The PDK used here is ASAP7 with modified .lib files: the timing, capacitance and power values were changed, while the .lef, .gds and wire RC files are unchanged. All results below are for the modified .lib, and differ from what the original PDK gives.

`config.mk`:
```
export PLATFORM = asap7
export DESIGN_NAME = seq_restoring_divider
export DESIGN_NICKNAME = d
export VERILOG_FILES = /design/src/rtl/seq_restoring_divider.sv
export SDC_FILE = /design/constraint.sdc
export NUM_CORES = 1
export LEC_CHECK = 0
export ABC_AREA = 0
export BC_NLDM_LIB_FILES = /design/modified/asap7sc7p5t_AO_RVT_FF_nldm_211120.lib /design/modified/asap7sc7p5t_INVBUF_RVT_FF_nldm_220122.lib /design/modified/asap7sc7p5t_OA_RVT_FF_nldm_211120.lib /design/modified/asap7sc7p5t_SIMPLE_RVT_FF_nldm_211120.lib /design/modified/asap7sc7p5t_SEQ_RVT_FF_nldm_220123.lib
export BUFFER_PORTS_ARGS = -buffer_cell BUFx4_ASAP7_75t_R
export CELL_PAD_IN_SITES_DETAIL_PLACEMENT = 2
export CELL_PAD_IN_SITES_GLOBAL_PLACEMENT = 2
export CORE_MARGIN = 1
export CORE_UTILIZATION = 38
export CORNER = BC
export DETAILED_ROUTE_END_ITERATION = 12
export GPL_ROUTABILITY_DRIVEN = 0
export GPL_TIMING_DRIVEN = 1
export PLACE_DENSITY = 0.83
export SYNTH_ARGS = -nofsm -noshare
export SYNTH_HDL_FRONTEND = slang
export SYNTH_SLANG_ARGS = --single-unit
export TNS_END_PERCENT = 10
```
`constraint.sdc`:
```
# times in ps, capacitances in fF
create_clock -name clk -period 250 [get_ports clk]
set_clock_uncertainty 20 [all_clocks]
set_input_delay 75 -clock clk [delete_from_list [all_inputs] [get_ports clk]]
set_output_delay 75 -clock clk [all_outputs]
set_load 10 [all_outputs]
```
`src/rtl/seq_restoring_divider.sv`:
```
// Multi-cycle unsigned restoring divider. Produces one quotient bit per clock
// from a single trial subtractor, computed as A + ~B + 1.
//
// Ports:
//   clk          rising-edge clock
//   rst_n        asynchronous active-low reset
//   start        request a division; sampled only while idle
//   dividend     numerator, captured on an accepted start
//   divisor      denominator, captured on an accepted start
//   busy         high while a division is running or presenting its result
//   done         one-cycle pulse when quotient/remainder are final
//   quotient     result quotient (held until the next accepted start)
//   remainder    result remainder (held until the next accepted start)
//   div_by_zero  valid with done; set when the divisor was zero
module seq_restoring_divider #(
    parameter int unsigned WIDTH = 8
) (
    input  logic             clk,
    input  logic             rst_n,
    input  logic             start,
    input  logic [WIDTH-1:0] dividend,
    input  logic [WIDTH-1:0] divisor,
    output logic             busy,
    output logic             done,
    output logic [WIDTH-1:0] quotient,
    output logic [WIDTH-1:0] remainder,
    output logic             div_by_zero
);

    localparam int unsigned CntW = $clog2(WIDTH + 1);

    typedef enum logic [1:0] {StIdle, StRun, StDone} state_e;

    state_e           state_q, state_d;
    logic [CntW-1:0]  count_q, count_d;
    // The partial remainder is always below the divisor between steps, so its
    // top bit is zero and only WIDTH bits are stored; the shifted trial operand
    // carries the full WIDTH+1 bits.
    logic [WIDTH-1:0] prem_q, prem_d;
    logic [WIDTH-1:0] quo_q, quo_d;
    logic [WIDTH-1:0] dvs_q, dvs_d;
    logic             dbz_q, dbz_d;

    logic [WIDTH:0]   shifted;
    logic [WIDTH:0]   diff;
    logic             borrow;

    // Trial subtraction. |shifted - divisor| < 2^WIDTH, so the sign of the
    // (WIDTH+1)-bit difference is exactly the borrow.
    always_comb begin
        shifted = {prem_q, quo_q[WIDTH-1]};
        diff    = shifted + {1'b1, ~dvs_q} + {{WIDTH{1'b0}}, 1'b1};
        borrow  = diff[WIDTH];
    end

    always_comb begin
        state_d = state_q;
        count_d = count_q;
        prem_d  = prem_q;
        quo_d   = quo_q;
        dvs_d   = dvs_q;
        dbz_d   = dbz_q;

        unique case (state_q)
            StIdle: begin
                if (start) begin
                    if (divisor != '0) begin
                        quo_d   = dividend;
                        dvs_d   = divisor;
                        prem_d  = '0;
                        count_d = CntW'(WIDTH);
                        dbz_d   = 1'b0;
                        state_d = StRun;
                    end else begin
                        quo_d   = '1;
                        prem_d  = dividend;
                        dbz_d   = 1'b1;
                        state_d = StDone;
                    end
                end
            end
            StRun: begin
                quo_d   = {quo_q[WIDTH-2:0], ~borrow};
                // Restore: keep the shifted value when the trial borrowed.
                prem_d  = borrow ? shifted[WIDTH-1:0] : diff[WIDTH-1:0];
                count_d = count_q - CntW'(1);
                if (count_q == CntW'(1)) begin
                    state_d = StDone;
                end
            end
            StDone: begin
                state_d = StIdle;
            end
            default: begin
                state_d = StIdle;
            end
        endcase
    end

    always_ff @(posedge clk or negedge rst_n) begin
        if (!rst_n) begin
            state_q <= StIdle;
            count_q <= '0;
            prem_q  <= '0;
            quo_q   <= '0;
            dvs_q   <= '0;
            dbz_q   <= 1'b0;
        end else begin
            state_q <= state_d;
            count_q <= count_d;
            prem_q  <= prem_d;
            quo_q   <= quo_d;
            dvs_q   <= dvs_d;
            dbz_q   <= dbz_d;
        end
    end

    always_comb begin
        busy        = (state_q != StIdle);
        done        = (state_q == StDone);
        quotient    = quo_q;
        remainder   = prem_q;
        div_by_zero = dbz_q;
    end

endmodule
```
`asap7_excerpts/config.mk`:
```
# From asap7/config.mk (excerpt)
# The design's config.mk overrides what is set with ?=.
export DONT_USE_CELLS          = *x1p*_ASAP7* *xp*_ASAP7*
export DONT_USE_CELLS          += SDF* ICG*
export IO_PLACER_H             ?= M4
export IO_PLACER_V             ?= M5
export MIN_ROUTING_LAYER       ?= M2
export MIN_CLK_ROUTING_LAYER   ?= M4
export MAX_ROUTING_LAYER       ?= M7
```
`asap7_excerpts/tech.lef`:
```
# From asap7/lef/asap7_tech_1x_201209.lef (excerpt)
LAYER M2
  TYPE ROUTING ;
  DIRECTION HORIZONTAL ;
  WIDTH 0.018 ;
  PITCH 0.045 0.036 ;
END M2
LAYER M3
  TYPE ROUTING ;
  DIRECTION VERTICAL ;
  PITCH 0.036 ;
  WIDTH 0.018 ;
END M3
LAYER M4
  TYPE ROUTING ;
  DIRECTION HORIZONTAL ;
  PITCH 0.048 ;
  WIDTH 0.024 ;
END M4
LAYER M5
  TYPE ROUTING ;
  DIRECTION VERTICAL ;
  PITCH 0.048 ;
  WIDTH 0.024 ;
END M5
LAYER M6
  TYPE ROUTING ;
  DIRECTION HORIZONTAL ;
  PITCH 0.064 ;
  WIDTH 0.032 ;
END M6
LAYER M7
  TYPE ROUTING ;
  DIRECTION VERTICAL ;
  PITCH 0.064 ;
  WIDTH 0.032 ;
  TYPE ROUTING ;
  DIRECTION VERTICAL ;
END M7
# From asap7/lef/asap7sc7p5t_28_R_1x_220121a.lef (excerpt)
SITE asap7sc7p5t
  CLASS CORE ;
  SIZE 0.054 BY 0.270 ;
END asap7sc7p5t
```
`asap7_excerpts/setRC.tcl`:
```
# From asap7/setRC.tcl (excerpt)
# kohm/um and fF/um, for estimates until the routed wires are extracted.
set_layer_rc -layer M2 -resistance 4.62311E-02 -capacitance 1.84542E-01
set_layer_rc -layer M3 -resistance 3.63251E-02 -capacitance 1.53955E-01
set_layer_rc -layer M4 -resistance 2.03083E-02 -capacitance 1.89434E-01
set_layer_rc -layer M5 -resistance 1.93005E-02 -capacitance 1.71593E-01
set_layer_rc -layer M6 -resistance 1.18619E-02 -capacitance 1.76146E-01
set_layer_rc -layer M7 -resistance 1.25311E-02 -capacitance 1.47030E-01
set_wire_rc -signal -resistance 3.23151E-02 -capacitance 1.73323E-01
set_wire_rc -clock -resistance 5.13971E-02 -capacitance 1.44549E-01
```
`asap7_excerpts/modified/cells.lib`:
```
/* modified .lib (not the original values) */
/* Excerpt of the modified library that the flow read. Cells: for some kinds of gate, the type with
   the most instances after synthesis (run 1). Some cells of the worst setup path after synthesis
   (run 1) are included. Delay tables are given for some arcs of that path, cut to the rows and
   columns near its slews and loads. Where several tables fit an arc's edges, the slowest sets its
   delay; tables that set no delay on this path are left out. Further tables are examples, with
   their first few index points only. Units and nominal conditions, the same in each file, are given
   once. Other cells, attributes and tables are omitted. */
/* /design/modified/asap7sc7p5t_AO_RVT_FF_nldm_211120.lib (modified) */
library (asap7sc7p5t_AO_RVT_FF_nldm_211120) {
  delay_model : table_lookup;
  capacitive_load_unit (1,ff);
  leakage_power_unit : "1pW";
  time_unit : "1ps";
  voltage_unit : "1V";
  nom_voltage : 0.77;
  lu_table_template (delay_template_7x7_x1) {
    variable_1 : input_net_transition;
    variable_2 : total_output_net_capacitance;
  }
  cell (AO21x1_ASAP7_75t_R) {
    area : 0.08748;
    leakage_power () {
      value : 128.764;
    }
    pin (Y) {
      direction : output;
      function : "(A1 * A2) + (B)";
      timing () {
        related_pin : "A1";
        timing_sense : positive_unate;
        timing_type : combinational;
        cell_rise (delay_template_7x7_x1) {
          index_1 ("5, 10, 20");
          index_2 ("0.72, 1.44");
          values ( \
            "7.50636, 8.89112", \
            "8.04084, 9.42786", \
            "8.92576, 10.3382" \
          );
        }
      }
    }
    pin (A1) {
      direction : input;
      capacitance : 0.700609;
      rise_capacitance : 0.700609;
      fall_capacitance : 0.691105;
    }
    pin (A2) {
      direction : input;
      capacitance : 0.716615;
      rise_capacitance : 0.716615;
      fall_capacitance : 0.716421;
    }
    pin (B) {
      direction : input;
      capacitance : 0.716943;
      rise_capacitance : 0.708304;
      fall_capacitance : 0.716943;
    }
  }
}
/* /design/modified/asap7sc7p5t_INVBUF_RVT_FF_nldm_220122.lib (modified) */
library (asap7sc7p5t_INVBUF_RVT_FF_nldm_211120) {
  lu_table_template (delay_template_7x7_x1) {
    variable_1 : input_net_transition;
    variable_2 : total_output_net_capacitance;
  }
  cell (BUFx12f_ASAP7_75t_R) {
    area : 0.26244;
    pin (Y) {
      direction : output;
      function : "A";
      timing () {
        related_pin : "A";
        timing_sense : positive_unate;
        timing_type : combinational;
        cell_fall (delay_template_7x7_x1) {
          index_1 ("10, 20");
          index_2 ("11.52, 23.04, 46.08");
          values ( \
            "10.454, 12.4216, 15.8923", \
            "12.4797, 14.4589, 17.9391" \
          );
        }
      }
    }
    pin (A) {
      direction : input;
      capacitance : 3.09608;
      rise_capacitance : 3.09608;
      fall_capacitance : 3.09032;
    }
  }
  cell (BUFx2_ASAP7_75t_R) {
    area : 0.0729;
    leakage_power () {
      value : 115.682;
    }
    pin (Y) {
      direction : output;
      function : "A";
    }
    pin (A) {
      direction : input;
      capacitance : 0.68668;
      rise_capacitance : 0.68668;
      fall_capacitance : 0.68628;
    }
  }
  cell (INVx1_ASAP7_75t_R) {
    area : 0.04374;
    leakage_power () {
      value : 53.8167;
    }
    pin (Y) {
      direction : output;
      function : "!A";
      timing () {
        related_pin : "A";
        timing_sense : negative_unate;
        timing_type : combinational;
        cell_rise (delay_template_7x7_x1) {
          index_1 ("10, 20, 40");
          index_2 ("5.76, 11.52, 23.04");
          values ( \
            "14.939, 26.0994, 48.3821", \
            "17.5216, 28.6467, 50.8774", \
            "22.6504, 33.9517, 56.2713" \
          );
        }
      }
    }
    pin (A) {
      direction : input;
      capacitance : 0.772599;
      rise_capacitance : 0.772556;
      fall_capacitance : 0.772599;
    }
  }
}
/* /design/modified/asap7sc7p5t_OA_RVT_FF_nldm_211120.lib (modified) */
library (asap7sc7p5t_OA_RVT_FF_nldm_211120) {
  lu_table_template (delay_template_7x7_x1) {
    variable_1 : input_net_transition;
    variable_2 : total_output_net_capacitance;
  }
  power_lut_template (power_template_7x7_x1) {
    variable_1 : input_transition_time;
    variable_2 : total_output_net_capacitance;
  }
  cell (OA21x2_ASAP7_75t_R) {
    area : 0.10206;
    leakage_power () {
      value : 237.97;
    }
    pin (Y) {
      direction : output;
      function : "(A1 * B) + (A2 * B)";
      internal_power () {
        related_pin : "B";
        when : "(!A1 * A2)";
        rise_power (power_template_7x7_x1) {
          index_1 ("5, 10");
          index_2 ("1.44, 2.88, 5.76");
          values ( \
            "0.296274, 0.309985, 0.325264", \
            "0.288223, 0.301024, 0.317115" \
          );
        }
      }
    }
    pin (A1) {
      direction : input;
      capacitance : 0.599806;
      rise_capacitance : 0.591816;
      fall_capacitance : 0.599806;
    }
    pin (A2) {
      direction : input;
      capacitance : 0.629035;
      rise_capacitance : 0.629035;
      fall_capacitance : 0.628968;
    }
    pin (B) {
      direction : input;
      capacitance : 0.617231;
      rise_capacitance : 0.617231;
      fall_capacitance : 0.610374;
    }
  }
  cell (OA22x2_ASAP7_75t_R) {
    area : 0.1458;
    pin (Y) {
      direction : output;
      function : "(A1 * B1) + (A1 * B2) + (A2 * B1) + (A2 * B2)";
      timing () {
        related_pin : "B1";
        timing_sense : positive_unate;
        timing_type : combinational;
        when : "(A1 * !A2 * !B2)";
        cell_rise (delay_template_7x7_x1) {
          index_1 ("5, 10, 20");
          index_2 ("1.44, 2.88");
          values ( \
            "12.9828, 14.9455", \
            "13.7547, 15.7286", \
            "15.2696, 17.2254" \
          );
        }
      }
    }
    pin (A1) {
      direction : input;
      capacitance : 0.59249;
      rise_capacitance : 0.585074;
      fall_capacitance : 0.59249;
    }
    pin (A2) {
      direction : input;
      capacitance : 0.630103;
      rise_capacitance : 0.629809;
      fall_capacitance : 0.630103;
    }
    pin (B1) {
      direction : input;
      capacitance : 0.546307;
      rise_capacitance : 0.546307;
      fall_capacitance : 0.545972;
    }
    pin (B2) {
      direction : input;
      capacitance : 0.59966;
      rise_capacitance : 0.59966;
      fall_capacitance : 0.593272;
    }
  }
}
/* /design/modified/asap7sc7p5t_SIMPLE_RVT_FF_nldm_211120.lib (modified) */
library (asap7sc7p5t_SIMPLE_RVT_FF_nldm_250407) {
  lu_table_template (delay_template_7x7) {
    variable_1 : input_net_transition;
    variable_2 : total_output_net_capacitance;
  }
  power_lut_template (power_template_7x7) {
    variable_1 : input_transition_time;
    variable_2 : total_output_net_capacitance;
  }
  cell (AND2x2_ASAP7_75t_R) {
    area : 0.08748;
    cell_leakage_power : 161.759;
    leakage_power () {
      value : 161.759;
    }
    pin (Y) {
      direction : output;
      function : "(A * B)";
      timing () {
        related_pin : "A";
        timing_sense : positive_unate;
        timing_type : combinational;
        cell_rise (delay_template_7x7) {
          index_1 ("5, 10");
          index_2 ("1.44, 2.88");
          values ( \
            "12.9006, 15.1096", \
            "13.7617, 15.9686" \
          );
        }
      }
    }
    pin (A) {
      direction : input;
      capacitance : 0.588148;
      rise_capacitance : 0.588148;
      fall_capacitance : 0.576405;
    }
    pin (B) {
      direction : input;
      capacitance : 0.600091;
      rise_capacitance : 0.599185;
      fall_capacitance : 0.600091;
    }
  }
  cell (FAx1_ASAP7_75t_R) {
    area : 0.20412;
    pin (CON) {
      direction : output;
      function : "(!A * !B) + (!A * !CI) + (!B * !CI)";
      timing () {
        related_pin : "CI";
        timing_sense : negative_unate;
        timing_type : combinational;
        when : "(!A * B)";
        cell_rise (delay_template_7x7) {
          index_1 ("10, 20, 40");
          index_2 ("2.88, 5.76, 11.52");
          values ( \
            "17.7102, 27.7487, 47.6656", \
            "19.7685, 29.8436, 49.8208", \
            "24.0229, 34.1027, 54.1155" \
          );
        }
      }
    }
    pin (SN) {
      direction : output;
      function : "(A * B * !CI) + (A * !B * CI) + (!A * B * CI) + (!A * !B * !CI)";
    }
    pin (A) {
      direction : input;
      capacitance : 2.81973;
      rise_capacitance : 2.81973;
      fall_capacitance : 2.81713;
    }
    pin (B) {
      direction : input;
      capacitance : 3.09393;
      rise_capacitance : 3.08942;
      fall_capacitance : 3.09393;
    }
    pin (CI) {
      direction : input;
      capacitance : 2.27878;
      rise_capacitance : 2.27568;
      fall_capacitance : 2.27878;
    }
  }
  cell (MAJx2_ASAP7_75t_R) {
    area : 0.13122;
    cell_leakage_power : 187.984;
    leakage_power () {
      value : 187.984;
    }
    pin (Y) {
      direction : output;
      function : "(A * B) + (A * C) + (B * C)";
    }
    pin (A) {
      direction : input;
      capacitance : 0.910923;
      rise_capacitance : 0.910923;
      fall_capacitance : 0.910501;
    }
    pin (B) {
      direction : input;
      capacitance : 1.72597;
      rise_capacitance : 1.71072;
      fall_capacitance : 1.72597;
    }
    pin (C) {
      direction : input;
      capacitance : 1.48634;
      rise_capacitance : 1.48282;
      fall_capacitance : 1.48634;
    }
  }
  cell (NAND2x1_ASAP7_75t_R) {
    area : 0.08748;
    cell_leakage_power : 115.376;
    leakage_power () {
      value : 115.376;
    }
    pin (Y) {
      direction : output;
      function : "(!A) + (!B)";
    }
    pin (A) {
      direction : input;
      capacitance : 1.38109;
      rise_capacitance : 1.38109;
      fall_capacitance : 1.338;
    }
    pin (B) {
      direction : input;
      capacitance : 1.3831;
      rise_capacitance : 1.38104;
      fall_capacitance : 1.3831;
    }
  }
  cell (NAND2x2_ASAP7_75t_R) {
    area : 0.1458;
    pin (Y) {
      direction : output;
      function : "(!A) + (!B)";
      timing () {
        related_pin : "B";
        timing_sense : negative_unate;
        timing_type : combinational;
        cell_rise (delay_template_7x7) {
          index_1 ("5, 10");
          index_2 ("1.44, 2.88");
          values ( \
            "4.56664, 6.07859", \
            "5.70454, 7.23017" \
          );
        }
      }
    }
    pin (A) {
      direction : input;
      capacitance : 2.68684;
      rise_capacitance : 2.68684;
      fall_capacitance : 2.60632;
    }
    pin (B) {
      direction : input;
      capacitance : 2.84385;
      rise_capacitance : 2.83898;
      fall_capacitance : 2.84385;
    }
  }
  cell (NOR2x1_ASAP7_75t_R) {
    area : 0.08748;
    cell_leakage_power : 61.9284;
    leakage_power () {
      value : 61.9284;
    }
    pin (Y) {
      direction : output;
      function : "(!A * !B)";
      timing () {
        related_pin : "B";
        timing_sense : negative_unate;
        timing_type : combinational;
        cell_fall (delay_template_7x7) {
          index_1 ("40, 80");
          index_2 ("1.44, 2.88");
          values ( \
            "11.7587, 16.206", \
            "15.0991, 20.9455" \
          );
        }
      }
      internal_power () {
        related_pin : "B";
        rise_power (power_template_7x7) {
          index_1 ("5, 10, 20");
          index_2 ("0.72, 1.44, 2.88");
          values ( \
            "0.582777, 0.596245, 0.607077", \
            "0.567803, 0.578972, 0.593691", \
            "0.565157, 0.570824, 0.580211" \
          );
        }
      }
    }
    pin (A) {
      direction : input;
      capacitance : 1.53611;
      rise_capacitance : 1.48438;
      fall_capacitance : 1.53611;
    }
    pin (B) {
      direction : input;
      capacitance : 1.55691;
      rise_capacitance : 1.55691;
      fall_capacitance : 1.55414;
    }
  }
  cell (OR3x1_ASAP7_75t_R) {
    area : 0.08748;
    cell_leakage_power : 141.973;
    leakage_power () {
      value : 141.973;
    }
    pin (Y) {
      direction : output;
      function : "(A) + (B) + (C)";
      timing () {
        related_pin : "A";
        timing_sense : positive_unate;
        timing_type : combinational;
        cell_rise (delay_template_7x7) {
          index_1 ("5, 10");
          index_2 ("0.72, 1.44");
          values ( \
            "5.99132, 7.23966", \
            "6.83532, 8.08524" \
          );
        }
      }
    }
    pin (A) {
      direction : input;
      capacitance : 0.666769;
      rise_capacitance : 0.666769;
      fall_capacitance : 0.665516;
    }
    pin (B) {
      direction : input;
      capacitance : 0.625451;
      rise_capacitance : 0.613489;
      fall_capacitance : 0.625451;
    }
    pin (C) {
      direction : input;
      capacitance : 0.659193;
      rise_capacitance : 0.645826;
      fall_capacitance : 0.659193;
    }
  }
  cell (TIEHIx1_ASAP7_75t_R) {
    area : 0.04374;
    cell_leakage_power : 1.29727;
    leakage_power () {
      value : 1.29727;
    }
    pin (H) {
      direction : output;
      function : "1";
    }
  }
  cell (XNOR2x2_ASAP7_75t_R) {
    area : 0.16038;
    cell_leakage_power : 254.702;
    leakage_power () {
      value : 254.702;
    }
    pin (Y) {
      direction : output;
      function : "(A * B) + (!A * !B)";
      timing () {
        related_pin : "B";
        timing_sense : negative_unate;
        timing_type : combinational;
        when : "!A";
        cell_fall (delay_template_7x7) {
          index_1 ("5, 10, 20");
          index_2 ("5.76, 11.52");
          values ( \
            "20.0996, 24.8323", \
            "20.8641, 25.5937", \
            "22.0936, 26.8292" \
          );
        }
      }
    }
    pin (A) {
      direction : input;
      capacitance : 1.52596;
      rise_capacitance : 1.51692;
      fall_capacitance : 1.52596;
    }
    pin (B) {
      direction : input;
      capacitance : 1.43022;
      rise_capacitance : 1.43022;
      fall_capacitance : 1.29469;
    }
  }
}
/* /design/modified/asap7sc7p5t_SEQ_RVT_FF_nldm_220123.lib (modified) */
library (asap7sc7p5t_SEQ_RVT_FF_nldm_220123) {
  lu_table_template (delay_template_7x7) {
    variable_1 : input_net_transition;
    variable_2 : total_output_net_capacitance;
  }
  power_lut_template (passive_power_template_7x1) {
    variable_1 : input_transition_time;
  }
  cell (DFFASRHQNx1_ASAP7_75t_R) {
    area : 0.37908;
    leakage_power () {
      value : 367.995;
    }
    pin (QN) {
      direction : output;
      function : "IQN";
      timing () {
        related_pin : "CLK";
        timing_sense : non_unate;
        timing_type : rising_edge;
        cell_fall (delay_template_7x7) {
          index_1 ("5, 10");
          index_2 ("2.88, 5.76, 11.52");
          values ( \
            "34.1323, 41.1646, 52.5058", \
            "35.255, 42.2852, 53.6259" \
          );
        }
      }
    }
    pin (CLK) {
      direction : input;
      capacitance : 0.583656;
      rise_capacitance : 0.583656;
      fall_capacitance : 0.583431;
      internal_power () {
        when : "(!D * !RESETN * !SETN * !QN)";
        rise_power (passive_power_template_7x1) {
          index_1 ("5, 10");
          values ( \
            "0.324465, 0.31977" \
          );
        }
      }
    }
    pin (D) {
      direction : input;
      capacitance : 0.723178;
      rise_capacitance : 0.723178;
      fall_capacitance : 0.719793;
    }
    pin (RESETN) {
      direction : input;
      capacitance : 0.931374;
      rise_capacitance : 0.931374;
      fall_capacitance : 0.928351;
    }
    pin (SETN) {
      direction : input;
      capacitance : 1.35077;
      rise_capacitance : 1.34805;
      fall_capacitance : 1.35077;
    }
    ff (IQN,IQNN) {
      clear : "!SETN";
      clocked_on : "CLK";
      next_state : "!D";
      preset : "!RESETN";
    }
  }
}
```
(results with the modified .lib)
==> After elaboration in Yosys (flattened, before gate mapping) <==
Index checks and enable logic that the tools add are counted.
{ "word_totals": {"register_bits": 31, "input_bits": 19, "out_inout_bits": 19, "word_cells": 41} }
{ "classes": {"add_sub_neg": 3, "n_eq_ne": 6, "n_mux": 15, "bitwise_logic": 2, "reduce_logical": 9} }
{ "ops": {"columns": ["op", "count"], "rows": [
  ["2-to-1 mux 8 bit", 5],
  ["case mux 8 bit (2 select lines)", 2],
  ["adder 9 x 1 -> 9 bit, second input constant", 1],
  ["adder 9 bit", 1],
  ["2-to-1 mux 4 bit", 2],
  ["inverter 8 bit", 1],
  ["case mux 4 bit (2 select lines)", 1],
  ["nonzero test 8 bit", 1],
  ["2-to-1 mux 2 bit", 3],
  ["!= test 2 bit, second input constant", 3],
  ["AND reduction 2 bit", 3],
  ["AND reduction 3 bit", 2],
  ["equality test 4 x 1 -> 1 bit, second input constant", 1],
  ["case mux 2 bit (2 select lines)", 1],
  ["nonzero test 2 bit", 2],
  ["subtractor 4 x 1 -> 4 bit, second input constant", 1],
  ["equality test 2 x 1 -> 1 bit, second input constant", 1],
  ["equality test 2 bit, second input constant", 1],
  ["zero test 2 bit", 1],
  ["2-to-1 mux 1 bit", 1],
  ["inverter 1 bit", 1]
]} }

==> Logic depth before layout (Yosys ltp) <==
Gate-level depths: netlist (run 1).
{ "depth": {"depth_word": 5, "depth_mapped": 11, "depth_no_buf": 10} }

==> Worst setup path after synthesis (run 1) <==
No wires, ideal clock.
{ "synth_path": {"path_kind": "flip-flop to flip-flop", "from": "register quo_q[7] (netlist: quotient[7])", "to": "register prem_q[1] (netlist: remainder[1])", "t_arrival_ps": 212.5, "slack_ps": 6.9, "path_stages_with_launch": 12, "synth_period_minus_slack_ps": 243.1, "cell_sequence": "DFFASRHQNx1 -> INVx1 -> NOR2x1 -> FAx1 -> MAJx2 -> OA211x2 -> OA31x2 -> XNOR2x2 -> BUFx12f -> NAND2x2 -> OA211x2 -> OA22x2"} }
{ "synth_between": {"elab_chain_len": 4} }
{ "synth_lines": {"columns": ["item", "line", "source"], "rows": [
  ["from (decl)", "40", "logic [WIDTH-1:0] quo_q, quo_d;"],
  ["from (signal assigned)", "112", "quo_q <= quo_d;"],
  ["adder 9 bit", "52", "diff = shifted + {1'b1, ~dvs_q} + {{WIDTH{1'b0}}, 1'b1};"],
  ["adder 9 x 1 -> 9 bit", "52", null],
  ["2-to-1 mux 8 bit", "85", "prem_d = borrow ? shifted[WIDTH-1:0] : diff[WIDTH-1:0];"],
  ["case mux 8 bit (2 select lines)", "64", "unique case (state_q)"],
  ["to (signal assigned)", "111", "prem_q <= prem_d;"],
  ["to (decl)", "39", "logic [WIDTH-1:0] prem_q, prem_d;"]
]} }
Every way passes these cells.
A chain may end at the register's enable or synchronous reset.

==> Worst setup path after layout (run 1) <==
{ "layout_path": {"from": "register quo_q[7] (netlist: quotient[7])", "to": "register prem_q[5] (netlist: remainder[5])"} }
Same word-level chain as after synthesis.

==> The excerpt's cells in the synthesized netlist (run 1) <==
{ "synth_cell_usage": {"columns": ["lib_cell", "count", "total_area_um2"], "rows": [
  ["DFFASRHQNx1", 31, 11.751],
  ["NOR2x1", 24, 2.100],
  ["AO21x1", 17, 1.487],
  ["INVx1", 17, 0.744],
  ["OA21x2", 15, 1.531],
  ["BUFx2", 11, 0.802],
  ["AND2x2", 9, 0.787],
  ["NAND2x1", 9, 0.787],
  ["XNOR2x2", 8, 1.283],
  ["OR3x1", 8, 0.700],
  ["MAJx2", 5, 0.656],
  ["BUFx12f", 1, 0.262],
  ["FAx1", 1, 0.204],
  ["NAND2x2", 1, 0.146],
  ["OA22x2", 1, 0.146],
  ["TIEHIx1", 1, 0.044],
  ["other types (18)", 66, 7.815],
  ["total", 225, 31.245]
]} }

==> Cell delays on the worst setup path before layout (run 1) <==
No wires, ideal clock.
{ "synth_path_start": {"path_kind": "flip-flop to flip-flop", "launch_clock_arrival_ps": 0.0} }
{ "synth_path_arcs": {"columns": ["lib_cell", "arc", "edges", "input_slew_ps", "load_fF", "cell_delay_ps", "t_out_ps"], "rows": [
  ["DFFASRHQNx1", "CLK -> QN", "rise -> fall", 0.0, 3.92, 35.6, 35.6],
  ["INVx1", "A -> Y", "fall -> rise", 23.2, 12.83, 32.0, 67.6],
  ["NOR2x1", "B -> Y", "rise -> fall", 57.8, 2.28, 16.2, 83.8],
  ["FAx1", "CI -> CON", "fall -> rise", 19.3, 2.91, 19.7, 103.5],
  ["MAJx2", "C -> Y", "rise -> rise", 33.9, 1.18, 14.6, 118.1],
  ["OA211x2", "A2 -> Y", "rise -> rise", 6.0, 1.71, 15.2, 133.3],
  ["OA31x2", "A3 -> Y", "rise -> rise", 8.5, 1.43, 14.8, 148.1],
  ["XNOR2x2", "B -> Y", "rise -> fall", 7.5, 7.79, 22.1, 170.2],
  ["BUFx12f", "A -> Y", "fall -> fall", 15.7, 11.55, 11.6, 181.8],
  ["NAND2x2", "B -> Y", "fall -> rise", 6.4, 0.42, 3.8, 185.7],
  ["OA211x2", "B -> Y", "rise -> rise", 9.4, 0.55, 14.7, 200.4],
  ["OA22x2", "B1 -> Y", "rise -> rise", 5.9, 0.72, 12.1, 212.5]
]} }
{ "synth_path_end": {"t_arrival_ps": 212.5, "required_ps": 219.4, "slack_ps": 6.9} }

(results with the modified .lib)
==> run_results.csv, run 1 <==
group,metric,value,unit
detailed_routing,wirelength,688,um
floorplanning,row_count,33,
global_routing,grt_pass1_wl,1120,um
yosys,synth_top_cell_by_area,"DFFASRHQNx1",
clock_network,clk_pin_slew,18,ps
clock_network,cts.sinks,31,
global_routing,grt_pass1_vias,2263,
critical_path,crit_arrival,228,ps
power,power_density,61110,nW/um2
detailed_routing,ant_nets,0,
job,maxCapViolCount,0,
sta,fin_crit,233.0,ps
yosys,ys_ff_latch,31,
critical_path,worstSetupStartpointType,"flop",
yosys,synth_area_leaders,"DFFASRHQNx1 (38%), NOR2x1 (6.7%), OAI21x1 (5.2%), AO221x1 (5.1%), OA21x2 (4.9%)",
critical_path,crit_fanout,16,
detailed_routing,routed-wl-m4,41,um
detailed_routing,drcViolationCount,0,
cells_and_area,final_cell_mix,"BUFx4 (37), DFFASRHQNx1 (31), TIEHIx1 (31)",
critical_path,worstSetupPathType,"reg -> reg",
cells_and_area,fin_cells,359,
sta,finalCritPeriodShare,93.22,%
detailed_routing,wl_per_cell,1.916,um
detailed_routing,drt_iter0_drc,118,
status,status,"finished, final reports clean",
clock_network,clock_latency,26,ps
yosys,syn_inst,225,
yosys,synthesis.area,31.25,um2
cells_and_area,nFillCells,546,
yosys,synth_top_area_share,37.61,%
power,p_leak,31.89,nW
floorplanning,die_y,11.07,um
floorplanning,coreArea,80.35,um2
sta,setup_viol,0,
clock_network,cts_root_buffer,"BUFx2",
sta,worst_pin_slew,51.15,ps
clock_network,cts_max_level,2,
clock_network,cts_max_path_buffers,2,
global_routing,overflow,0,
global_routing,grt_max_degree,32,
detailed_routing,m3_length,341,um
floorplanning,die_w,11.07,um
sta,rsz0062_at_grt,"false",
yosys,synth_cell_types,34,
clock_network,cts_tree,"done",
detailed_routing,viasPerCell,6.370,
sta,hold_viol_final,0,
cells_and_area,final_common_cell,"BUFx4",
critical_path,cp-end-kind,"flop",
cells_and_area,antenna_cells,0,
critical_path,worstPathRequired,245,ps
clock_network,cts_buffers,5,
floorplanning,start_util,38.89,%
cells_and_area,final_nets,312,
floorplanning,die-area,122.5,um2
sta,relSlewSlack,84.01,%
sta,setup_tns,0,ps
placement,hpwlAfterDp,538.9,um
floorplanning,io_pins,38,
power,power,0.002342,W
cells_and_area,layout-drive-gt1-share,37.54,%
yosys,synth.avg_cell_area,0.1389,um2
yosys,yosysSeqAreaShare,37.61,%
cells_and_area,syn2layout_area_growth,22.63,%
global_routing,grt_use_total,7.111,%
sta,timing.fmax,4291,MHz
hold_path,hold_path_class,"reg -> reg",
sta,drv_slew,0,
placement,place_inst,351,
cells_and_area,post-route-util,47.69,%
clock_network,cts_setup_buffers,0,
detailed_routing,dr.pass1.iters,3,
clock_network,cts_resized,0,
clock_network,hold_buffers,0,
placement,port-buffer-count,37,
detailed_routing,vias,2287,
power,peakVddDrop,9674,uV
detailed_routing,wirelength_m2,290,um
yosys,ys_warn_count,1,
critical_path,rrSetupSlack,17,ps
worst paths after layout:
path                                         startpoint                       end  cells after the start
max in group asynchronous                         rst_n  remainder[5]$_DFFE_PN0P_                      1
worst max-delay path            quotient[7]$_DFFE_PN0P_  remainder[5]$_DFFE_PN0P_                     10
min in group asynchronous                         rst_n    count_q[2]$_DFFE_PN0P_                      1
worst min register to register  quotient[5]$_DFFE_PN0P_   quotient[5]$_DFFE_PN0P_                      1
worst min-delay path            quotient[5]$_DFFE_PN0P_   quotient[5]$_DFFE_PN0P_                      1
worst max register to register  quotient[7]$_DFFE_PN0P_  remainder[5]$_DFFE_PN0P_                     10
sequential cells by signal, indices dropped and copies added (netlist names):
signal       count
dvs_q            8
remainder        8
quotient         8
state_q          2
div_by_zero      1
count_q          4
worst max-delay path, stage by stage, from the launching register on:
cell	delay, ps
DFFASRHQNx1	41
INVx1	15
NOR2x1	12
FAx1	19
MAJx2	15
OA211x2	16
OA31x2	15
XNOR2x2	29
NOR2x1	12
XNOR2x2	14
OA21x2	11
cell type report:
cell class                 instances  area [um2]  share of cell area, %
sequential                        31       11.75                  30.67
clock buffer                       8      0.7436                  1.941
timing repair buffer              44       4.447                  11.61
multi-input combinational        158       17.10                  44.63
tap                               66       1.925                  5.023
inverter                          21      0.9914                  2.588
tie                               31       1.356                  3.539
per-stage QoR:
| stage | setup WS [ps] | cell area (um2) | hold slack (ps) |
|---|---|---|---|
| finish | 16.96 | 38.32 | 9.837 |
| global route | 11.66 | 38.32 | 11.06 |
| CTS | 18.38 | 38.32 | 10.25 |
| detailed placement | 22.31 | 37.57 | 10.24 |
| global placement | 25.16 | 37.57 | 9.637 |
| floorplan | 6.864 | 32.56 | 8.101 |
where the power goes:
group / internal, W / total [W] / switching (W)
Combinational: 0.000914 / 0.00173 / 0.000815
Clock: 0.0000629 / 0.000138 / 0.0000748
Sequential: 0.000322 / 0.000475 / 0.000153
cells by family (layout without fill, tap and decap cells):
kind of cell	count (synthesis)	count (layout)	share of synthesized area, %
AO/OA/AOI/OAI	74	74	27.02
AND/OR/NAND/NOR	67	67	19.23
buffers and inverters	35	73	7.513
flip-flops	31	31	37.61
XOR/XNOR	11	11	5.740
adder cells (fa/ha/maj)	6	6	2.753
other	1	31	0.1400
cells in the mapped netlist:
library cell and n:
AO221x1 11, INVx3 1, XOR2x2 1, OR4x1 1, AO21x1 17, OA211x2 5, INVx1 17, OA22x2 1
XNOR2x1 2, BUFx6f 2, AND2x2 9, NOR2x1 24, AND4x1 1, OR3x1 8, OAI21x1 14, XNOR2x2 8
BUFx12f 1, NAND2x1 9, AOI21x1 3, INVx2 3, NAND2x2 1, OR2x2 7, TIEHIx1 1, AO222x2 1
AND3x1 5, BUFx2 11, AO22x1 1, OA21x2 15, OR5x1 2, FAx1 1, AO32x1 5, DFFASRHQNx1 31
MAJx2 5, OA31x2 1
per-layer routing:
layer	global-route usage, %	vias up	part of all wire [%]
M7	0	-	0
M6	0	0	0
M5	1.877	0	2.2
M4	2.201	15	6.0
M3	14.41	85	50
M2	16.18	1307	42
M1	-	880	-
No activity file was read; power rests on OpenSTA's default activity.
==> run 2, diff against run 1 <==
==> constraint.sdc (replaced) <==
# times in ps, capacitances in fF
create_clock -name clk -period 250 [get_ports clk]
set_clock_uncertainty 20 [all_clocks]
set_input_delay 50 -clock clk [delete_from_list [all_inputs] [get_ports clk]]
set_output_delay 50 -clock clk [all_outputs]
set_load 10 [all_outputs]
(results with the modified .lib)
==> run 2 against run 1 <==
Net effect: power about the same; die area did not move; cell count down 0.56%; highest routed layer unchanged; global-route usage is 0.10 points lower; setup slack improved by 2.8 ps; largest power group unchanged; clock power is 9% higher.
==> run_results.csv, run 2 (same netlist as run 1, synthesis figures left out) <==
group,metric,value,unit
sta,timing.fmax,4343,MHz
cells_and_area,final_cell_mix,"BUFx4 (37), DFFASRHQNx1 (31), TIEHIx1 (31)",
placement,pre_cts_ws,23.20,ps
clock_network,hold_buffers,0,
clock_network,cts_max_level,2,
global_routing,grt_use_total,7.010,%
sta,drv_slew,0,
detailed_routing,vias,2271,
critical_path,worstSetupStartpointType,"flop",
critical_path,rrSetupSlack,20,ps
global_routing,overflow,0,
power,intPower,0.001301,W
sta,worst_pin_slew,57.34,ps
critical_path,crit_arrival,226,ps
job,maxCapViolCount,0,
power,power_frac_clock,6.4,%
clock_network,cts_root_buffer,"BUFx2",
power,power_density,61340,nW/um2
detailed_routing,drcViolationCount,0,
sta,setup_viol,0,
floorplanning,coreArea,80.35,um2
sta,timing.final.ws_setup,19.75,ps
sta,rsz0062_at_grt,"false",
detailed_routing,drt_iter0_drc,59,
global_routing,grt_pass1_wl,1093,um
critical_path,crit_path_frequent_cell,"OA211x2",
floorplanning,start_util,38.89,%
floorplanning,row_count,33,
power,p_comb_share,73.4,%
cells_and_area,final_nets,310,
power,p_leak,31.67,nW
cells_and_area,final_common_cell,"BUFx4",
detailed_routing,wirelength,669,um
sta,finalCritPeriodShare,92.10,%
detailed_routing,ant_nets,0,
clock_network,cts_max_path_buffers,2,
clock_network,cts.sinks,31,
clock_network,cts_resized,0,
cells_and_area,antenna_cells,0,
sta,fin_crit,230.3,ps
sta,relSlewSlack,82.08,%
floorplanning,die_y,11.07,um
cells_and_area,layout-drive-gt1-share,37.11,%
placement,hpwlAfterDp,521.8,um
global_routing,grt_max_degree,32,
power,p_switching,0.001041,W
placement,port-buffer-count,37,
power,peakVddDrop,9172,uV
critical_path,worstSetupPathType,"reg -> reg",
critical_path,reg2reg_depth,10,
floorplanning,die_w,11.07,um
status,status,"finished, final reports clean",
floorplanning,io_pins,38,
detailed_routing,dr.pass1.iters,3,
critical_path,cp-end-kind,"flop",
hold_path,hold_path_class,"in -> async",
clock_network,cts_tree,"done",
critical_path,crit_fanout,16,
critical_path,crit_slowest_cell,"DFFASRHQNx1",
clock_network,clk_pin_slew,18,ps
detailed_routing,wl_per_cell,1.874,um
power,seqPwrFrac,20.2,%
floorplanning,die-area,122.5,um2
cells_and_area,syn2layout_area_growth,22.21,%
sta,hold_viol_final,0,
power,sw_frac_of_total,44.44,%
detailed_routing,viasPerCell,6.361,
clock_network,clock_latency,26,ps
critical_path,path_cells,"INVx1 -> NOR2x1 -> FAx1 -> MAJx2 -> OA211x2 -> OA31x2 -> XNOR2x2 -> NAND2x2 -> OA211x2 -> OA22x2",
global_routing,grt_pass1_vias,2273,
clock_network,cts_setup_buffers,0,
critical_path,max_stage_delay,40,ps
clock_network,cts_buffers,5,
sta,setup_tns,0,ps
critical_path,worstPathRequired,245,ps
==> run 2: cell types whose count changed in the layout (fill, tap and decap cells not counted), sizes merged <==
cell,before,now
BUF,52,49
INV,21,22
==> run 2: power by group through the flow <==
stage               sequential, W  clock [W]  combinational [W]
floorplan                0.000438          0            0.00162
global placement         0.000478          0            0.00170
detailed placement       0.000479          0            0.00172
CTS                      0.000475   0.000152            0.00173
global route             0.000483   0.000157            0.00178
finish                   0.000474   0.000150            0.00172
==> run 2: layout make-up <==
| type | instances | area, um2 |
|---|---|---|
| inverters | 21 | 0.9914 |
| fillers | 550 | 42.17 |
| tie cells | 31 | 1.356 |
| clock inverters | 1 | 0.07290 |
| repair buffers | 42 | 4.214 |
| multi-input cells | 158 | 17.10 |
| well taps | 66 | 1.925 |
| flip-flops and latches | 31 | 11.75 |
| clock buffers | 7 | 0.7727 |
==> run 2: through the flow <==
stage               hold WS (ps)  cells  total power (W)  area [um2]  util [%]
finish                     7.030    357         0.002342       38.19     47.52
global placement           8.775    349         0.002183       37.34     46.47
detailed placement         9.252    349         0.002204       37.34     46.47
CTS                        9.313    357         0.002354       38.19     47.52
global route               6.911    357         0.002419       38.19     47.52
floorplan                  8.101    255         0.002060       32.56         -
==> run 2: worst paths after layout <==
path,start,endpoint
max in group asynchronous,rst_n,remainder[3]$_DFFE_PN0P_
worst max-delay path,quotient[7]$_DFFE_PN0P_,remainder[1]$_DFFE_PN0P_
min in group clk,count_q[0]$_DFFE_PN0P_,count_q[0]$_DFFE_PN0P_
worst min-delay path,rst_n,count_q[1]$_DFFE_PN0P_
worst max register to register,quotient[7]$_DFFE_PN0P_,remainder[1]$_DFFE_PN0P_
worst min register to register,count_q[0]$_DFFE_PN0P_,count_q[0]$_DFFE_PN0P_
==> run 2: metal layers <==
| layer | global-route usage, % | up-vias | wire length [um] |
|---|---|---|---|
| M4 | 1.971 | 14 | 36 |
| M2 | 15.52 | 1297 | 281 |
| M5 | 2.082 | 0 | 16 |
| M3 | 14.56 | 82 | 334 |
| M6 | 0 | 0 | 0 |
| M7 | 0 | - | 0 |
| M1 | - | 878 | - |
==> run 2: worst max-delay path, delay by kind of cell (launching register included) <==
family | cells | cell delay, ps
xor gates and xnor gates | 1 | 30
DFF | 1 | 40
AOI/OAI and AO/OA | 4 | 58
and+or+nand+nor | 2 | 19
adders and majority gates | 2 | 34
buffers and inverters | 1 | 15
==> run 3, diff against run 2 <==
- PLACE_DENSITY: 0.83 -> unset
- PLACE_DENSITY_LB_ADDON: unset -> 0.12
(results with the modified .lib)
==> run 3 against run 2 <==
Net effect: sequential cell count unchanged; sequential share of layout area down 0.059 points; sequential power about the same; critical path type unchanged.
==> run_results.csv, run 3 (same netlist as run 1, synthesis figures left out) <==
group,metric,value,unit
status,status,"finished, final reports clean",
sta,timing.final.ws_setup,19.31,ps
clock_network,hold_buffers,0,
detailed_routing,wirelength_m2,268,um
clock_network,cts.sinks,31,
clock_network,clock_latency,26,ps
critical_path,worstPathRequired,245,ps
sta,worst_pin_slew,59.51,ps
sta,finalCritPeriodShare,92.28,%
cells_and_area,syn2layout_area_growth,22.44,%
power,intPower,0.001295,W
detailed_routing,viasPerCell,6.501,
cells_and_area,nFillCells,531,
floorplanning,io_pins,38,
placement,hpwlAfterDp,545.6,um
clock_network,cts_setup_buffers,0,
clock_network,cts_buffers,5,
critical_path,crit_fanout,16,
job,maxCapViolCount,0,
power,power_density,60990,nW/um2
global_routing,grt_use_total,7.365,%
cells_and_area,final_nets,312,
power,seqPwrFrac,20.4,%
floorplanning,row_count,33,
critical_path,rrSetupSlack,19,ps
critical_path,worstSetupPathType,"reg -> reg",
detailed_routing,m3_length,363,um
sta,setup_viol,0,
critical_path,r2r-end,"remainder[1]$_DFFE_PN0P_",
sta,fin_crit,230.7,ps
clock_network,cts_tree,"done",
placement,pre_cts_ws,24.42,ps
sta,drv_slew,0,
placement,port-buffer-count,37,
clock_network,clk_pin_slew,17,ps
cells_and_area,final_common_cell,"BUFx4",
sta,setup_tns,0,ps
critical_path,crit_arrival,226,ps
detailed_routing,dr.pass1.iters,4,
power,sw_frac_of_total,44.49,%
critical_path,crit_start,"quotient[7]$_DFFE_PN0P_",
cells_and_area,final_cell_mix,"BUFx4 (37), DFFASRHQNx1 (31), TIEHIx1 (31)",
global_routing,grt_pass1_wl,1145,um
clock_network,cts_max_path_buffers,2,
sta,rsz0062_at_grt,"false",
critical_path,reg2reg_depth,10,
clock_network,cts_resized,0,
critical_path,critPathCapture,"remainder[1]$_DFFE_PN0P_",
critical_path,cp-end-kind,"flop",
power,peakVddDrop,9052,uV
sta,hold_viol_final,0,
global_routing,grt_max_degree,32,
global_routing,grt_pass1_vias,2294,
sta,timing.fmax,4335,MHz
critical_path,worstSetupStartpointType,"flop",
clock_network,cts_root_buffer,"BUFx2",
sta,relSlewSlack,81.40,%
power,power_frac_clock,5.8,%
hold_path,hold_path_class,"reg -> reg",
floorplanning,die_w,11.07,um
detailed_routing,wirelength,699,um
global_routing,overflow,0,
cells_and_area,layout-drive-gt1-share,37.54,%
power,p_comb_share,73.8,%
floorplanning,die-area,122.5,um2
clock_network,cts_max_level,2,
detailed_routing,routed-wl-m4,46,um
critical_path,rr_startpoint,"quotient[7]$_DFFE_PN0P_",
detailed_routing,vias,2334,
detailed_routing,wl_per_cell,1.947,um
power,p_switching,0.001038,W
detailed_routing,ant_nets,0,
detailed_routing,drt_iter0_drc,64,
cells_and_area,antenna_cells,0,
floorplanning,die_y,11.07,um
power,p_leak,31.81,nW
detailed_routing,drcViolationCount,0,
floorplanning,coreArea,80.35,um2
floorplanning,start_util,38.89,%
[run 3: cell count changes in the layout (fill, tap and decap cells not counted)]
cell   delta
INVx3     -1
BUFx8     -1
BUFx2     +2
BUFx3     +2
[run 3: power groups by stage]
stage | sequential (W) | clock [W] | combinational [W]
floorplan | 0.000438 | 0 | 0.00162
global placement | 0.000481 | 0 | 0.00171
detailed placement | 0.000483 | 0 | 0.00173
CTS | 0.000478 | 0.000139 | 0.00173
global route | 0.000487 | 0.000145 | 0.00178
finish | 0.000476 | 0.000136 | 0.00172
[run 3: how the worst min path moves through the flow]
stage	start	cells after the start	slack [ps]	to
floorplan	count_q[0]$_DFFE_PN0P_	1	8	count_q[0]$_DFFE_PN0P_
global placement	count_q[0]$_DFFE_PN0P_	1	9	count_q[0]$_DFFE_PN0P_
detailed placement	count_q[0]$_DFFE_PN0P_	1	9	count_q[0]$_DFFE_PN0P_
CTS	count_q[0]$_DFFE_PN0P_	1	9	count_q[0]$_DFFE_PN0P_
global route	count_q[0]$_DFFE_PN0P_	1	10	count_q[0]$_DFFE_PN0P_
finish	count_q[0]$_DFFE_PN0P_	1	9	count_q[0]$_DFFE_PN0P_
[run 3: metrics by stage]
stage	hold slack (ps)	cells	util (%)	area (um2)	power, W
floorplan	8.101	255	-	32.56	0.002060
finish	9.154	359	47.61	38.26	0.002333
global route	9.870	359	47.61	38.26	0.002415
global placement	9.056	351	46.69	37.51	0.002196
detailed placement	9.363	351	46.69	37.51	0.002211
CTS	9.332	359	47.61	38.26	0.002348
[run 3: metal layers]
metal,share of wire [%],global-route usage [%]
M4,6.6,2.300
M6,0,0
M5,3.1,1.980
M2,38,15.66
M7,0,0
M3,52,15.80
[run 3: worst max-delay path, stage by stage, from the launching register on]
cell and delay (ps):
DFFASRHQNx1 40, INVx1 15, NOR2x1 12, FAx1 19
MAJx2 15, OA211x2 15, OA31x2 15, XNOR2x2 28
NAND2x2 8, OA211x2 15, OA22x2 12
[run 3: layout make-up]
cell class	count	area, um2	share of cell area (%)
multi-input cells	158	17.10	44.70
flip-flops and latches	31	11.75	30.72
repair buffers	44	4.389	11.47
well taps	66	1.925	5.030
tie cells	31	1.356	3.544
inverters	21	0.9914	2.591
clock buffers	8	0.7436	1.944
